**config.mk**
```make
export PLATFORM = ihp-sg13g2
export DESIGN_NAME = inst_fetch_ctrl
export DESIGN_NICKNAME = d
export VERILOG_FILES = /design/src/rtl/inst_fetch_ctrl.sv
export SDC_FILE = /design/constraint.sdc
export NUM_CORES = 1
export LEC_CHECK = 0
export BUFFER_PORTS_ARGS = -buffer_cell sg13g2_buf_2
export CAP_MARGIN = 15
export CORE_UTILIZATION = 44
export CTS_CLUSTER_SIZE = 8
export DETAILED_ROUTE_END_ITERATION = 8
export PLACE_DENSITY = 0.69
export SYNTH_ARGS = -nofsm -noshare
export SYNTH_HDL_FRONTEND = slang
export SYNTH_SLANG_ARGS = --single-unit
```
**constraint.sdc**
```tcl
create_clock -name clk -period 1.5 [get_ports clk]
set_input_delay 0.15 -clock clk [delete_from_list [all_inputs] [get_ports clk]]
set_output_delay 0.15 -clock clk [all_outputs]
set_load 0.005 [all_outputs]
```
**src/rtl/inst_fetch_ctrl.sv**
```systemverilog
// Fetch-stage controller: owns the fetch PC, runs one
// outstanding fetch on the SRAM-like bus, hands insts to IF/ID.
//
// Ports:
//   clk, rst             clock, sync active-high reset
//   if_stall_i           IF/ID not accepting this cycle
//   branch_flag_i        ID taken branch/jump
//   branch_target_i      branch/jump target
//   flush_i, flush_pc_i  exception/eret flush and its target
//   inst_req/inst_addr   bus request and fetch address
//   inst_addr_ok         bus accepted the address
//   inst_data_ok         bus returns inst_rdata
//   if_valid_o           if_pc_o/if_inst_o valid for IF/ID
//   stallreq_o           no instruction available (REQ/WAIT)
module inst_fetch_ctrl #(
  parameter int ADDR_W = 32,
  parameter int DATA_W = 32,
  parameter logic [ADDR_W-1:0] RESET_PC = '0
) (
  input  logic              clk,
  input  logic              rst,
  input  logic              if_stall_i,
  input  logic              branch_flag_i,
  input  logic [ADDR_W-1:0] branch_target_i,
  input  logic              flush_i,
  input  logic [ADDR_W-1:0] flush_pc_i,
  output logic              inst_req,
  output logic [ADDR_W-1:0] inst_addr,
  input  logic              inst_addr_ok,
  input  logic              inst_data_ok,
  input  logic [DATA_W-1:0] inst_rdata,
  output logic              if_valid_o,
  output logic [ADDR_W-1:0] if_pc_o,
  output logic [DATA_W-1:0] if_inst_o,
  output logic              stallreq_o
);

  typedef enum logic [1:0] {
    S_RST, S_REQ, S_WAIT, S_VALID
  } state_e;

  state_e            state_q, state_d;
  logic [ADDR_W-1:0] addr_q, addr_d;
  logic [ADDR_W-1:0] pc_q, pc_d;
  logic [DATA_W-1:0] inst_q, inst_d;
  logic              br_pend_q, br_pend_d;
  logic [ADDR_W-1:0] br_tgt_q, br_tgt_d;
  logic              cancel_q, cancel_d;
  logic [ADDR_W-1:0] fl_pc_q, fl_pc_d;
  logic              resp;

  always_ff @(posedge clk) begin
    if (rst) begin
      state_q   <= S_RST;
      addr_q    <= RESET_PC;
      pc_q      <= '0;
      inst_q    <= '0;
      br_pend_q <= 1'b0;
      br_tgt_q  <= '0;
      cancel_q  <= 1'b0;
      fl_pc_q   <= '0;
    end else begin
      state_q   <= state_d;
      addr_q    <= addr_d;
      pc_q      <= pc_d;
      inst_q    <= inst_d;
      br_pend_q <= br_pend_d;
      br_tgt_q  <= br_tgt_d;
      cancel_q  <= cancel_d;
      fl_pc_q   <= fl_pc_d;
    end
  end

  // A response counts in WAIT, or in REQ when it
  // arrives together with addr_ok.
  assign resp = inst_data_ok &&
    (state_q == S_WAIT ||
     (state_q == S_REQ && inst_addr_ok));

  always_comb begin
    state_d   = state_q;
    addr_d    = addr_q;
    pc_d      = pc_q;
    inst_d    = inst_q;
    br_pend_d = br_pend_q;
    br_tgt_d  = br_tgt_q;
    cancel_d  = cancel_q;
    fl_pc_d   = fl_pc_q;

    // The in-flight/held fetch is the delay slot, so a
    // branch only records the redirect.
    if (flush_i) begin
      br_pend_d = 1'b0;
    end else if (branch_flag_i) begin
      br_pend_d = 1'b1;
      br_tgt_d  = branch_target_i;
    end

    case (state_q)
      S_RST: begin
        state_d = S_REQ;
        if (flush_i) addr_d = flush_pc_i;
      end
      S_REQ, S_WAIT: begin
        // Outstanding handshake must finish; remember
        // to drop its data and where to go next.
        if (flush_i) begin
          cancel_d = 1'b1;
          fl_pc_d  = flush_pc_i;
        end
        if (state_q == S_WAIT || inst_addr_ok)
          state_d = S_WAIT;
        if (resp) begin
          if (flush_i || cancel_q) begin
            state_d   = S_REQ;
            cancel_d  = 1'b0;
            br_pend_d = 1'b0;
            addr_d    = flush_i ? flush_pc_i : fl_pc_q;
          end else begin
            state_d = S_VALID;
            pc_d    = addr_q;
            inst_d  = inst_rdata;
          end
        end
      end
      S_VALID: begin
        if (flush_i) begin
          state_d = S_REQ;
          addr_d  = flush_pc_i;
        end else if (!if_stall_i) begin
          state_d   = S_REQ;
          br_pend_d = 1'b0;
          if (branch_flag_i)
            addr_d = branch_target_i;
          else if (br_pend_q)
            addr_d = br_tgt_q;
          else
            addr_d = pc_q + ADDR_W'(4);
        end
      end
      default: state_d = S_RST;
    endcase
  end

  always_comb begin
    inst_req   = (state_q == S_REQ);
    if_valid_o = (state_q == S_VALID);
    stallreq_o = (state_q == S_REQ) ||
                 (state_q == S_WAIT);
  end

  assign inst_addr = addr_q;
  assign if_pc_o   = pc_q;
  assign if_inst_o = inst_q;

endmodule

```
* Word level (Yosys, flattened, before mapping) *
Cells that the tools add are included.

storage, ports and cells
  bits in registers = 164
  input bits = 103
  output and inout port bits = 99
  logic and storage cells = 56

operators by class
  add/sub/neg operators = 1
  eq/ne operators = 8
  muxes and demuxes = 25
  bitwise gates (word level) = 2
  reduce and logical (&&, ||, !) cells = 12

operators with widths
  cell                                                                    count
  32-bit two-way mux                                                      8
  32-bit case mux with 3 select lines                                     1
  32-bit by 3-bit adder with 32-bit output (second input constant)        1
  2-bit two-way mux                                                       5
  1-bit two-way mux                                                       9
  2-bit inequality test (second input constant)                           3
  3-bit inequality test (second input constant)                           2
  2-bit case mux with 3 select lines                                      1
  2-bit equality test (second input constant)                             2
  1-bit logical OR                                                        4
  2-bit AND reduction                                                     2
  4-bit AND reduction                                                     1
  3-bit AND reduction                                                     1
  2-bit by 1-bit equality test with 1-bit output (second input constant)  1
  1-bit logical AND                                                       2
  2-bit zero test                                                         1
  1-bit NOT                                                               2
  1-bit case mux with 2 select lines                                      1
  2-bit OR reduction                                                      1

* Logic depth before layout (Yosys ltp) *
Gate-level depths: netlist of run 1.

  depth after elaboration = 6
  depth in mapped cells = 9
  mapped depth without buffers = 6

* Least setup slack after synthesis of run 1 *
Ideal clock, no wire load.

  kind = register -> register
  from = register pc_q[3], in the netlist if_pc_o[3]
  to = register addr_q[27], in the netlist inst_addr[27]
  library setup time = 0.125 ns
  arrival time = 1.303 ns
  data required time = 1.375 ns
  setup slack = 0.072 ns
  cell stages (with the launch flop) = 10
  buffers on the path = 3
  period minus slack after synthesis = 1.428 ns
  cells stage by stage = dfrbpq_1 > buf_8 > nand4_1 > buf_4 > or3_1 > buf_4 > nor4_2 > mux2_1 > a221oi_1 > a21oi_1

between the ends
  cells in the longest elaborated chain, start to end = 6

ends and longest elaborated chain
  element                                   RTL line  source
  from (decl)                               44        logic [ADDR_W-1:0] pc_q, pc_d;
  from (signal assigned)                    65        pc_q <= pc_d;
  32-bit by 3-bit adder with 32-bit output  138       addr_d = pc_q + ADDR_W'(4);
  32-bit two-way mux                        135       else if (br_pend_q)
  32-bit two-way mux                        133       if (branch_flag_i)
  32-bit two-way mux                        130       end else if (!if_stall_i) begin
  32-bit two-way mux                        127       if (flush_i) begin
  32-bit case mux with 3 select lines       99        case (state_q)
  to (signal assigned)                      64        addr_q <= addr_d;
  to (decl)                                 43        logic [ADDR_W-1:0] addr_q, addr_d;

Every way passes these cells. The select of a mux whose other input is x is not followed.
A chain may end at the register's enable or synchronous reset.

* Worst setup path after layout of run 1 *
  from = register pc_q[2], in the netlist if_pc_o[2]
  to = register addr_q[27], in the netlist inst_addr[27]

Same word-level chain as after synthesis.

==> impl_metrics.toml, run 1 <==
[status]
run_status = "complete, but fails checks"
violated_checks = "fanout limit"

[worst_setup_path]
max_stage_delay_ps = 200
worst_path_max_delay_cell = "sg13g2_mux2_1"
cp_num_buf_inv = 2
regToRegStartpoint = "if_pc_o[2]"
endpoint_kind = "flop"
highest_fanout_seen_on_the_critical_path = 3
arrival_ps = 1700
worst_setup_path_startpoint = "if_pc_o[2]"
critPathTopFamily = "simple AND/OR/NAND/NOR gates"
setup.worst_path.class = "flop to flop"
worstSetupStartpointType = "flop"
timing.critical_path.required_ps = 1750
cp_cell_sequence = "nand4_1, buf_2, or3_1, buf_1, nor4_2, mux2_1, a221oi_1, a21oi_1"

[place]
preCtsSetupSlack_ps = -43.2
place.detailed.hpwl_um = 36000
dpl_cell_area_sq_um = 20600
place_congestion = 0.539
portBuffers = 201

[clock_network]
tritoncts = "built"
cts.clk_slew.worst_paths_ps = 30
cts-buffers-inserted = 49
cts_root_buf = "sg13g2_buf_8"
clock_tree.buffer_depth = 3
cts_max_level = 5
clock_sinks = 164
clkLatencyLatePin_ps = 370

[global_route]
grt_util_all_layers_pct = 11.3
first_pass_grt_wire_length_um = 70600
gr-total-overflow = 0
antenna_violations_before_repair = 0
maximum_number_of_pins_on_one_net_before_global_route_repair = 17
first_global_vias = 9898

[timing]
fmax_ghz = 0.688
pins_over_their_fanout_limit = 1
finalCritPeriodShare_pct = 96.9
setup_viol_count_final = 0
worst_pin_slew_ps = 436
fin_skew_ps = 6.55
finalHoldViolCount = 0
slew-limit-headroom_pct = 82.6
min_period_ps = 1450
worst_slack_setup_final_ps = 46.3
slew_violations = 0
holdWs_ps = 115

[yosys]
synth.top_cell.area_share_pct = 47.6
ys.warnings.count = 1
synthesis.area_per_instance_sq_um = 14.6
syn_inst = 1155
netlist-cell-type-count = 34
syn-cell-area_sq_um = 16900
synth_flop_cell = "sg13g2_dfrbpq_1"
synth_top_area_cell = "sg13g2_dfrbpq_1"
synth.ff_latch_count = 164
synth_top_cells_by_area = "sg13g2_dfrbpq_1, sg13g2_nand2_1, sg13g2_a21oi_1, sg13g2_o21ai_1, sg13g2_nor2_1"
ys_seq_area_share_pct = 47.6

[floorplan]
floorplan.initialDensity_pct = 44.8
num_tap_cells = 0
die-width_um = 231
boundaryPins = 202
core.rowCount = 51
core_area_sq_um = 37700
fp.dieArea_sq_um = 53300
floorplan.die.height_um = 231

[power_and_ir_drop]
vdd_drop_max_mv = 22.8
power_w = 0.0122
p_leak_nw = 1010
pwr_density_cell_nw_per_um2 = 512

[cells_and_area]
drive_gt1_share_pct = 17.6
fin_util_pct = 63.4
antennaDiodeCount = 0
postLayoutCellArea_sq_um = 23900
synthToLayoutAreaGrowth_pct = 41.6
final.fill_count = 1983
final_net_count = 1860

[route]
mean_number_of_vias_per_cell = 5.80
dr_wl_metal3_um = 19700
vias = 10197
detail_route.wirelength_um = 46700
wire_length_per_cell_after_detailed_routing_um = 26.5
dr.first_iter.drc_count = 855
metal2Wirelength_um = 25200
detail_route.first_pass.iterations = 5
remaining_antenna_violation_count_after_routing = 0
metal4_length_um = 1790
remaining_drcs = 0

[min_path]
hold_class = "input port to flop"
hold_path.startpoint = "flush_i"

[job]
max_capacitance_violation_count = 0
==> metal layers <==
layer / global-route usage [%] / part of all wire [%] / up-vias
Metal2: 29.9 / 54 / 4745
Metal3: 16.8 / 42 / 322
Metal4: 0.0569 / 3.8 / 0
Metal5: 0 / 0 / -
Metal1: - / - / 5130
==> Yosys cell counts (6+ instances only) <==
master / instances
sg13g2_nand2_1: 305
sg13g2_a21oi_1: 182
sg13g2_dfrbpq_1: 164
sg13g2_o21ai_1: 95
sg13g2_nor2_1: 58
sg13g2_buf_1: 53
sg13g2_a22oi_1: 38
sg13g2_buf_2: 34
sg13g2_nor2b_1: 34
sg13g2_nand3_1: 23
sg13g2_nor3_1: 20
sg13g2_a221oi_1: 17
sg13g2_inv_1: 14
sg13g2_xor2_1: 14
sg13g2_nor4_1: 13
sg13g2_xnor2_1: 13
sg13g2_and2_1: 12
sg13g2_buf_4: 10
sg13g2_mux2_1: 8
sg13g2_nand2b_1: 8
sg13g2_nand4_1: 8
sg13g2_nand3b_1: 6
==> kinds of logic after synthesis <==
logic type,count (synthesis),synth area share [%]
other,1,0.0430
buffers and inverters,115,5.88
DFF,164,47.6
and+or+nand+nor,503,23.9
AOI/OAI and AO/OA,336,19.1
xor gates and xnor gates,27,2.32
muxes,9,1.09
==> where the power goes <==
part / total [W] / internal [W] / switching, W
sequential: 0.00631 / 0.00619 / 0.000115
clock: 0.00468 / 0.00317 / 0.00151
combinational: 0.00123 / 0.000577 / 0.000657
total: 0.0122 / 0.00994 / 0.00229
==> repair_timing <==
action | in CTS | in global routing
hold buffers | 98 | 0
pin swaps | 1 | 4
endpoints found under the setup margin | 8 | 41
gates cloned | 0 | 0
gates resized for setup | 0 | 14
endpoints found under the hold margin | 99 | 0
setup buffers | 1 | 5
==> worst paths after layout <==
path                        end  slack [ps]  cells after the start
setup / recovery  inst_addr[27]          50                      8
hold reg to reg   if_inst_o[16]         300                      2
hold / removal         cancel_q         120                      4
setup reg to reg  inst_addr[27]          50                      8
==> worst min-delay path, delay by kind of cell <==
kind                   cells  cell delay (ps)
and+or+nand+nor            2              120
buffers and inverters      2              180
==> flip-flops by register name (all words and copies together), names as in the netlist <==
name       count
if_pc_o       32
inst_addr     32
br_pend_q      1
state_q        2
br_tgt_q      32
fl_pc_q       32
cancel_q       1
if_inst_o     32
==> layout by cell type, fill, tap and decap left out, drive strengths merged, types with 4 or more instances in the layout <==
cell and instances:
xnor2 13, nand2 305, and4 4, nand4 8, dlygate4sd3 98, xor2 14
a22oi 38, and2 12, nor2b 34, mux2 8, buf 439, nor3 22
dfrbpq 164, a21oi 182, tiehi 164, inv 19, nand3b 6, nand3 23
o21ai 95, a221oi 17, a21o 4, nor4 14, nand2b 8, nor2 59
==> final cells by class <==
| class | instances | area (sq um) | area share (%) |
|---|---|---|---|
| Clock buffer | 49 | 1500 | 6.30 |
| Clock inverter | 4 | 21.8 | 0.0912 |
| Inverter | 15 | 83.5 | 0.349 |
| Multi-Input combinational cell | 875 | 7880 | 33.0 |
| Sequential cell | 164 | 8030 | 33.6 |
| Tie cell | 164 | 1190 | 4.98 |
| Timing Repair Buffer | 488 | 5170 | 21.6 |
==> through the flow <==
| stage | std cells | TNS [ps] |
|---|---|---|
| floorplan | 1318 | 0 |
| global placement | 1601 | 0 |
| detailed placement | 1602 | -272 |
| CTS | 1754 | 0 |
| global route | 1759 | -38.5 |
| finish | 1759 | 0 |
(Power assumes the default switching activity.)
==> run 2: changes to the inputs <==
--- a/config.mk
+++ b/config.mk
@@ -7,10 +7,10 @@
 export LEC_CHECK = 0
 export BUFFER_PORTS_ARGS = -buffer_cell sg13g2_buf_2
 export CAP_MARGIN = 15
-export CORE_UTILIZATION = 44
+export CORE_UTILIZATION = 51
 export CTS_CLUSTER_SIZE = 8
 export DETAILED_ROUTE_END_ITERATION = 8
-export PLACE_DENSITY = 0.69
+export PLACE_DENSITY = 0.79
 export SYNTH_ARGS = -nofsm -noshare
 export SYNTH_HDL_FRONTEND = slang
 export SYNTH_SLANG_ARGS = --single-unit
==> run 2 against run 1 <==
  * The flow still finishes with violations (fanout limit)
  * Global-route usage is 1.5 points higher
  * Maximum frequency grew 1.7%
  * Combinational power about the same
  * Sequential share of layout area increased by 0.28 points
  * Hold slack is essentially flat
  * Critical path type unchanged
==> impl_metrics.toml, run 2 (same netlist as run 1, synthesis figures left out) <==
[timing]
fmax_ghz = 0.699
min_period_ps = 1430
worst_slack_setup_final_ps = 70.0
slew-limit-headroom_pct = 89.4
pins_over_their_fanout_limit = 1
finalHoldViolCount = 0
setup_viol_count_final = 0
rsz0062_at_grt = "true"
slew_violations = 0
holdWs_ps = 115
finalCritPeriodShare_pct = 95.3
fin_skew_ps = 5.82
worst_pin_slew_ps = 266

[worst_setup_path]
worst_setup_path_startpoint = "if_pc_o[8]"
r2r_end = "inst_addr[27]"
reg2regPathDepth = 6
cp_cell_sequence = "nand3_1, or3_1, nor4_2, mux2_1, a221oi_1, a21oi_1"
timing.critical_path.to = "inst_addr[27]"
wp_depth = 6
worst_path_max_delay_cell = "sg13g2_dfrbpq_1"
highest_fanout_seen_on_the_critical_path = 6
max_stage_delay_ps = 250
worstSetupStartpointType = "flop"
critPathTopFamily = "simple AND/OR/NAND/NOR gates"
reg2reg_setup_slack_ps = 70
arrival_ps = 1670
endpoint_kind = "flop"
cp_num_buf_inv = 0
regToRegStartpoint = "if_pc_o[8]"
timing.critical_path.required_ps = 1740
setup.worst_path.class = "flop to flop"

[floorplan]
core.rowCount = 47
boundaryPins = 202
fp.dieArea_sq_um = 47000
die-width_um = 217
core_area_sq_um = 32200
floorplan.die.height_um = 217
num_tap_cells = 0
floorplan.initialDensity_pct = 52.3

[cells_and_area]
drive_gt1_share_pct = 17.4
antennaDiodeCount = 0
final_net_count = 1853
synthToLayoutAreaGrowth_pct = 40.4
layout_commonest_cell = "sg13g2_nand2_1"
most-common-layout-cells = "sg13g2_nand2_1, sg13g2_buf_2, sg13g2_a21oi_1"
final.fill_count = 1459
fin_util_pct = 73.5
final_cells = 1752

[clock_network]
cts_max_level = 5
tritoncts = "built"
clock_tree.buffer_depth = 3
cts-buffers-inserted = 49
cts.clk_slew.worst_paths_ps = 30
clkLatencyLatePin_ps = 370
clock_sinks = 164
cts_root_buf = "sg13g2_buf_8"

[global_route]
first_pass_grt_wire_length_um = 71100
maximum_number_of_pins_on_one_net_before_global_route_repair = 17
first_global_vias = 10162
grt_util_all_layers_pct = 12.9
antenna_violations_before_repair = 0
gr-total-overflow = 0

[place]
dp_cells = 1595
place_congestion = 0.555
portBuffers = 201
preCtsSetupSlack_ps = -23.8
place.detailed.hpwl_um = 35400

[route]
mean_number_of_vias_per_cell = 5.94
dr.first_iter.drc_count = 950
remaining_antenna_violation_count_after_routing = 0
vias = 10411
detail_route.first_pass.iterations = 5
remaining_drcs = 0
wire_length_per_cell_after_detailed_routing_um = 26.5
detail_route.wirelength_um = 46500

[power_and_ir_drop]
vdd_drop_max_mv = 9.42
p_leak_nw = 704
pwr_density_cell_nw_per_um2 = 515
power_w = 0.0122

[status]
run_status = "complete, but fails checks"
violated_checks = "fanout limit"

[job]
max_capacitance_violation_count = 0

[min_path]
hold_class = "input port to flop"
run 2: cell types whose count changed in the layout (fill, tap and decap cells not counted), sizes merged:
cell  before  now
buf      439  432
run 2: worst register-to-register path: stages, from the launching register on:
cell             delay, ps
sg13g2_dfrbpq_1        250
sg13g2_nand3_1         140
sg13g2_or3_1           230
sg13g2_nor4_2          210
sg13g2_mux2_1          220
sg13g2_a221oi_1        170
sg13g2_a21oi_1          90
run 2: where the power goes:
group | switching, W | total (W) | internal [W]
registers | 0.000112 | 0.00630 | 0.00619
logic | 0.000665 | 0.00122 | 0.000555
clock network | 0.00149 | 0.00466 | 0.00317
run 2: metrics by stage:
stage	cell area (sq um)	TNS (ps)
6_report	23700	0
5_1_grt	23700	-31.4
4_1_cts	23600	0
3_5_place_dp	20400	-26.5
3_3_place_gp	20400	0
2_1_floorplan	18100	0
run 2: what timing repair did:
item	4_1_cts	5_1_grt
endpoints found under the setup margin	5	38
gates resized for setup	1	17
setup buffers	0	6
hold endpoints to repair	98	0
hold buffers	98	0
pin swaps	0	9
run 2: layer usage:
layer,part of all wire [%],global-route usage [%],wire [um],vias to the layer above
Metal5,0.21,0,97,-
Metal3,41,18.9,19200,487
Metal2,52,33.8,24200,4798
Metal1,-,-,-,5112
Metal4,6.4,0.475,2980,14
run 2: final cells by class:
type,instances,area [sq um],area share [%]
clock buffer,49,1500,6.35
clock inverter,4,21.8,0.0919
inverter,15,83.5,0.352
multi-input combinational,875,7910,33.4
sequential,164,8030,33.9
tie,164,1190,5.03
timing repair buffer,481,4940,20.9
run 2: how the worst min path moves through the flow:
stage,from,to,depth (start not counted)
2_1_floorplan,branch_target_i[0],br_tgt_q[0],2
3_3_place_gp,br_tgt_q[28],br_tgt_q[28],2
3_5_place_dp,br_tgt_q[20],br_tgt_q[20],2
4_1_cts,flush_i,cancel_q,3
5_1_grt,branch_flag_i,br_tgt_q[11],4
6_report,flush_i,cancel_q,3
==> run 3: changes to the inputs <==
--- a/config.mk
+++ b/config.mk
@@ -11,6 +11,7 @@
 export CTS_CLUSTER_SIZE = 8
 export DETAILED_ROUTE_END_ITERATION = 8
 export PLACE_DENSITY = 0.79
+export SETUP_SLACK_MARGIN = 0.15
 export SYNTH_ARGS = -nofsm -noshare
 export SYNTH_HDL_FRONTEND = slang
 export SYNTH_SLANG_ARGS = --single-unit
==> run 3 against run 2 <==
  * The run still ends with fanout limit unresolved
  * Clock-buffer cell count unchanged
  * Critical path type unchanged
  * Global-route usage grew 0.23 points
  * Clock skew increased by 6.3 ps
==> impl_metrics.toml, run 3 (same netlist as run 1, synthesis figures left out) <==
[clock_network]
cts.clk_slew.worst_paths_ps = 30
cts_max_level = 5
cts-buffers-inserted = 49
clkLatencyLatePin_ps = 370
cts_root_buf = "sg13g2_buf_8"
clock_sinks = 164
tritoncts = "built"
clock_tree.buffer_depth = 3

[power_and_ir_drop]
internal-power_w = 0.00994
sw_frac_of_total_pct = 18.8
p_leak_nw = 693
share_seq_of_total_power_pct = 51.5
vdd_drop_max_mv = 18.1
clock_power_share_pct = 38.2
share_comb_of_total_power_pct = 10.3
pwr_density_cell_nw_per_um2 = 508
switchingPower_w = 0.00230

[worst_setup_path]
max_stage_delay_ps = 180
setup.worst_path.class = "flop to flop"
cp_cell_sequence = "nand4_1, buf_4, or3_1, buf_2, buf_8, nor4_2, xor2_1, a22oi_1, o21ai_1"
arrival_ps = 1660
endpoint_kind = "flop"
critPathTopFamily = "simple AND/OR/NAND/NOR gates"
timing.critical_path.required_ps = 1730
worst_path_max_delay_cell = "sg13g2_dfrbpq_2"
worstSetupStartpointType = "flop"
cp_num_buf_inv = 3
highest_fanout_seen_on_the_critical_path = 4

[timing]
slew-limit-headroom_pct = 88.8
slew_violations = 0
fmax_ghz = 0.704
min_period_ps = 1420
setup_viol_count_final = 0
pins_over_their_fanout_limit = 1
holdWs_ps = 22.4
worst_pin_slew_ps = 281
finalCritPeriodShare_pct = 94.7
rsz0062_at_grt = "true"
fin_skew_ps = 12.1
finalHoldViolCount = 0
setup_tns_ps = 0
worst_slack_setup_final_ps = 79.5

[cells_and_area]
postLayoutCellArea_sq_um = 24100
drive_gt1_share_pct = 19.5
layout_commonest_cell = "sg13g2_nand2_1"
antennaDiodeCount = 0
most-common-layout-cells = "sg13g2_nand2_1, sg13g2_buf_2, sg13g2_a21oi_1"
final.fill_count = 1404
final_net_count = 1876
synthToLayoutAreaGrowth_pct = 43.0

[status]
run_status = "complete, but fails checks"
violated_checks = "fanout limit"

[place]
dpl_cell_area_sq_um = 20500
place.detailed.hpwl_um = 35100
portBuffers = 201
preCtsSetupSlack_ps = 25.7
place_congestion = 0.555

[floorplan]
num_tap_cells = 0
core_area_sq_um = 32200
die-width_um = 217
boundaryPins = 202
floorplan.initialDensity_pct = 52.3
floorplan.die.height_um = 217
core.rowCount = 47
fp.dieArea_sq_um = 47000

[route]
metal4_length_um = 3370
dr_wl_metal3_um = 19600
metal2Wirelength_um = 24900
dr.first_iter.drc_count = 877
vias = 10547
remaining_drcs = 0
wire_length_per_cell_after_detailed_routing_um = 27.0
detail_route.wirelength_um = 47900
remaining_antenna_violation_count_after_routing = 0
detail_route.first_pass.iterations = 5
mean_number_of_vias_per_cell = 5.94

[min_path]
hold_class = "input port to flop"

[global_route]
gr-total-overflow = 0
first_pass_grt_wire_length_um = 72100
antenna_violations_before_repair = 0
first_global_vias = 10243
maximum_number_of_pins_on_one_net_before_global_route_repair = 17
grt_util_all_layers_pct = 13.1

[job]
max_capacitance_violation_count = 0
[run 3: changes by cell type in the layout (fill, tap and decap cells not counted), sizes merged]
cell	change
buf	+26
dlygate4sd3	-3
[run 3: per-stage QoR]
step                      std cells  util (%)  total power, W
after global routing           1775      74.8          0.0126
after floorplan                1318         -         0.00687
after CTS                      1762      73.9          0.0122
final                          1775      74.8          0.0122
after detailed placement       1593      63.6         0.00737
after global placement         1593      63.6         0.00735
[run 3: area by class of cell]
cell class / count / area, sq um / share of cell area (%)
repair buffers: 504 / 5300 / 22.0
inverters: 15 / 83.5 / 0.346
clock buffers: 49 / 1500 / 6.23
clock inverters: 4 / 21.8 / 0.0902
multi-input cells: 875 / 7980 / 33.1
flip-flops and latches: 164 / 8050 / 33.3
tie cells: 164 / 1190 / 4.93
[run 3: worst paths after layout]
path                  from            end  slack [ps]  cells after the start
min reg2reg   if_inst_o[3]   if_inst_o[3]         300                      2
max reg2reg     if_pc_o[2]  inst_addr[23]          80                      9
min          flush_pc_i[5]     fl_pc_q[5]          20                      3
max             if_pc_o[2]  inst_addr[23]          80                      9
[run 3: repair_timing]
action	in CTS	in global routing
pin swaps	14	20
setup buffers	21	13
hold buffers	95	0
setup endpoints to repair	78	107
resized for setup	16	45
endpoints found under the hold margin	95	0
[run 3: power groups by stage]
stage | clock, W | sequential, W | combinational, W
2_1_floorplan | 0 | 0.00631 | 0.000559
3_3_place_gp | 0 | 0.00634 | 0.00100
3_5_place_dp | 0 | 0.00635 | 0.00103
4_1_cts | 0.00469 | 0.00630 | 0.00120
5_1_grt | 0.00491 | 0.00632 | 0.00138
6_report | 0.00468 | 0.00630 | 0.00126
[run 3: worst register-to-register path, stage by stage (launching register included)]
cell	delay [ps]
sg13g2_dfrbpq_2	180
sg13g2_nand4_1	130
sg13g2_buf_4	120
sg13g2_or3_1	170
sg13g2_buf_2	110
sg13g2_buf_8	80
sg13g2_nor4_2	170
sg13g2_xor2_1	150
sg13g2_a22oi_1	100
sg13g2_o21ai_1	70
[run 3: metal layers]
layer / vias up / GRT usage [%] / share of wire, %
Metal2: 4824 / 35.0 / 52
Metal1: 5152 / - / -
Metal4: 6 / 0.400 / 7.0
Metal3: 565 / 18.9 / 41
Metal5: - / 0 / 0.071
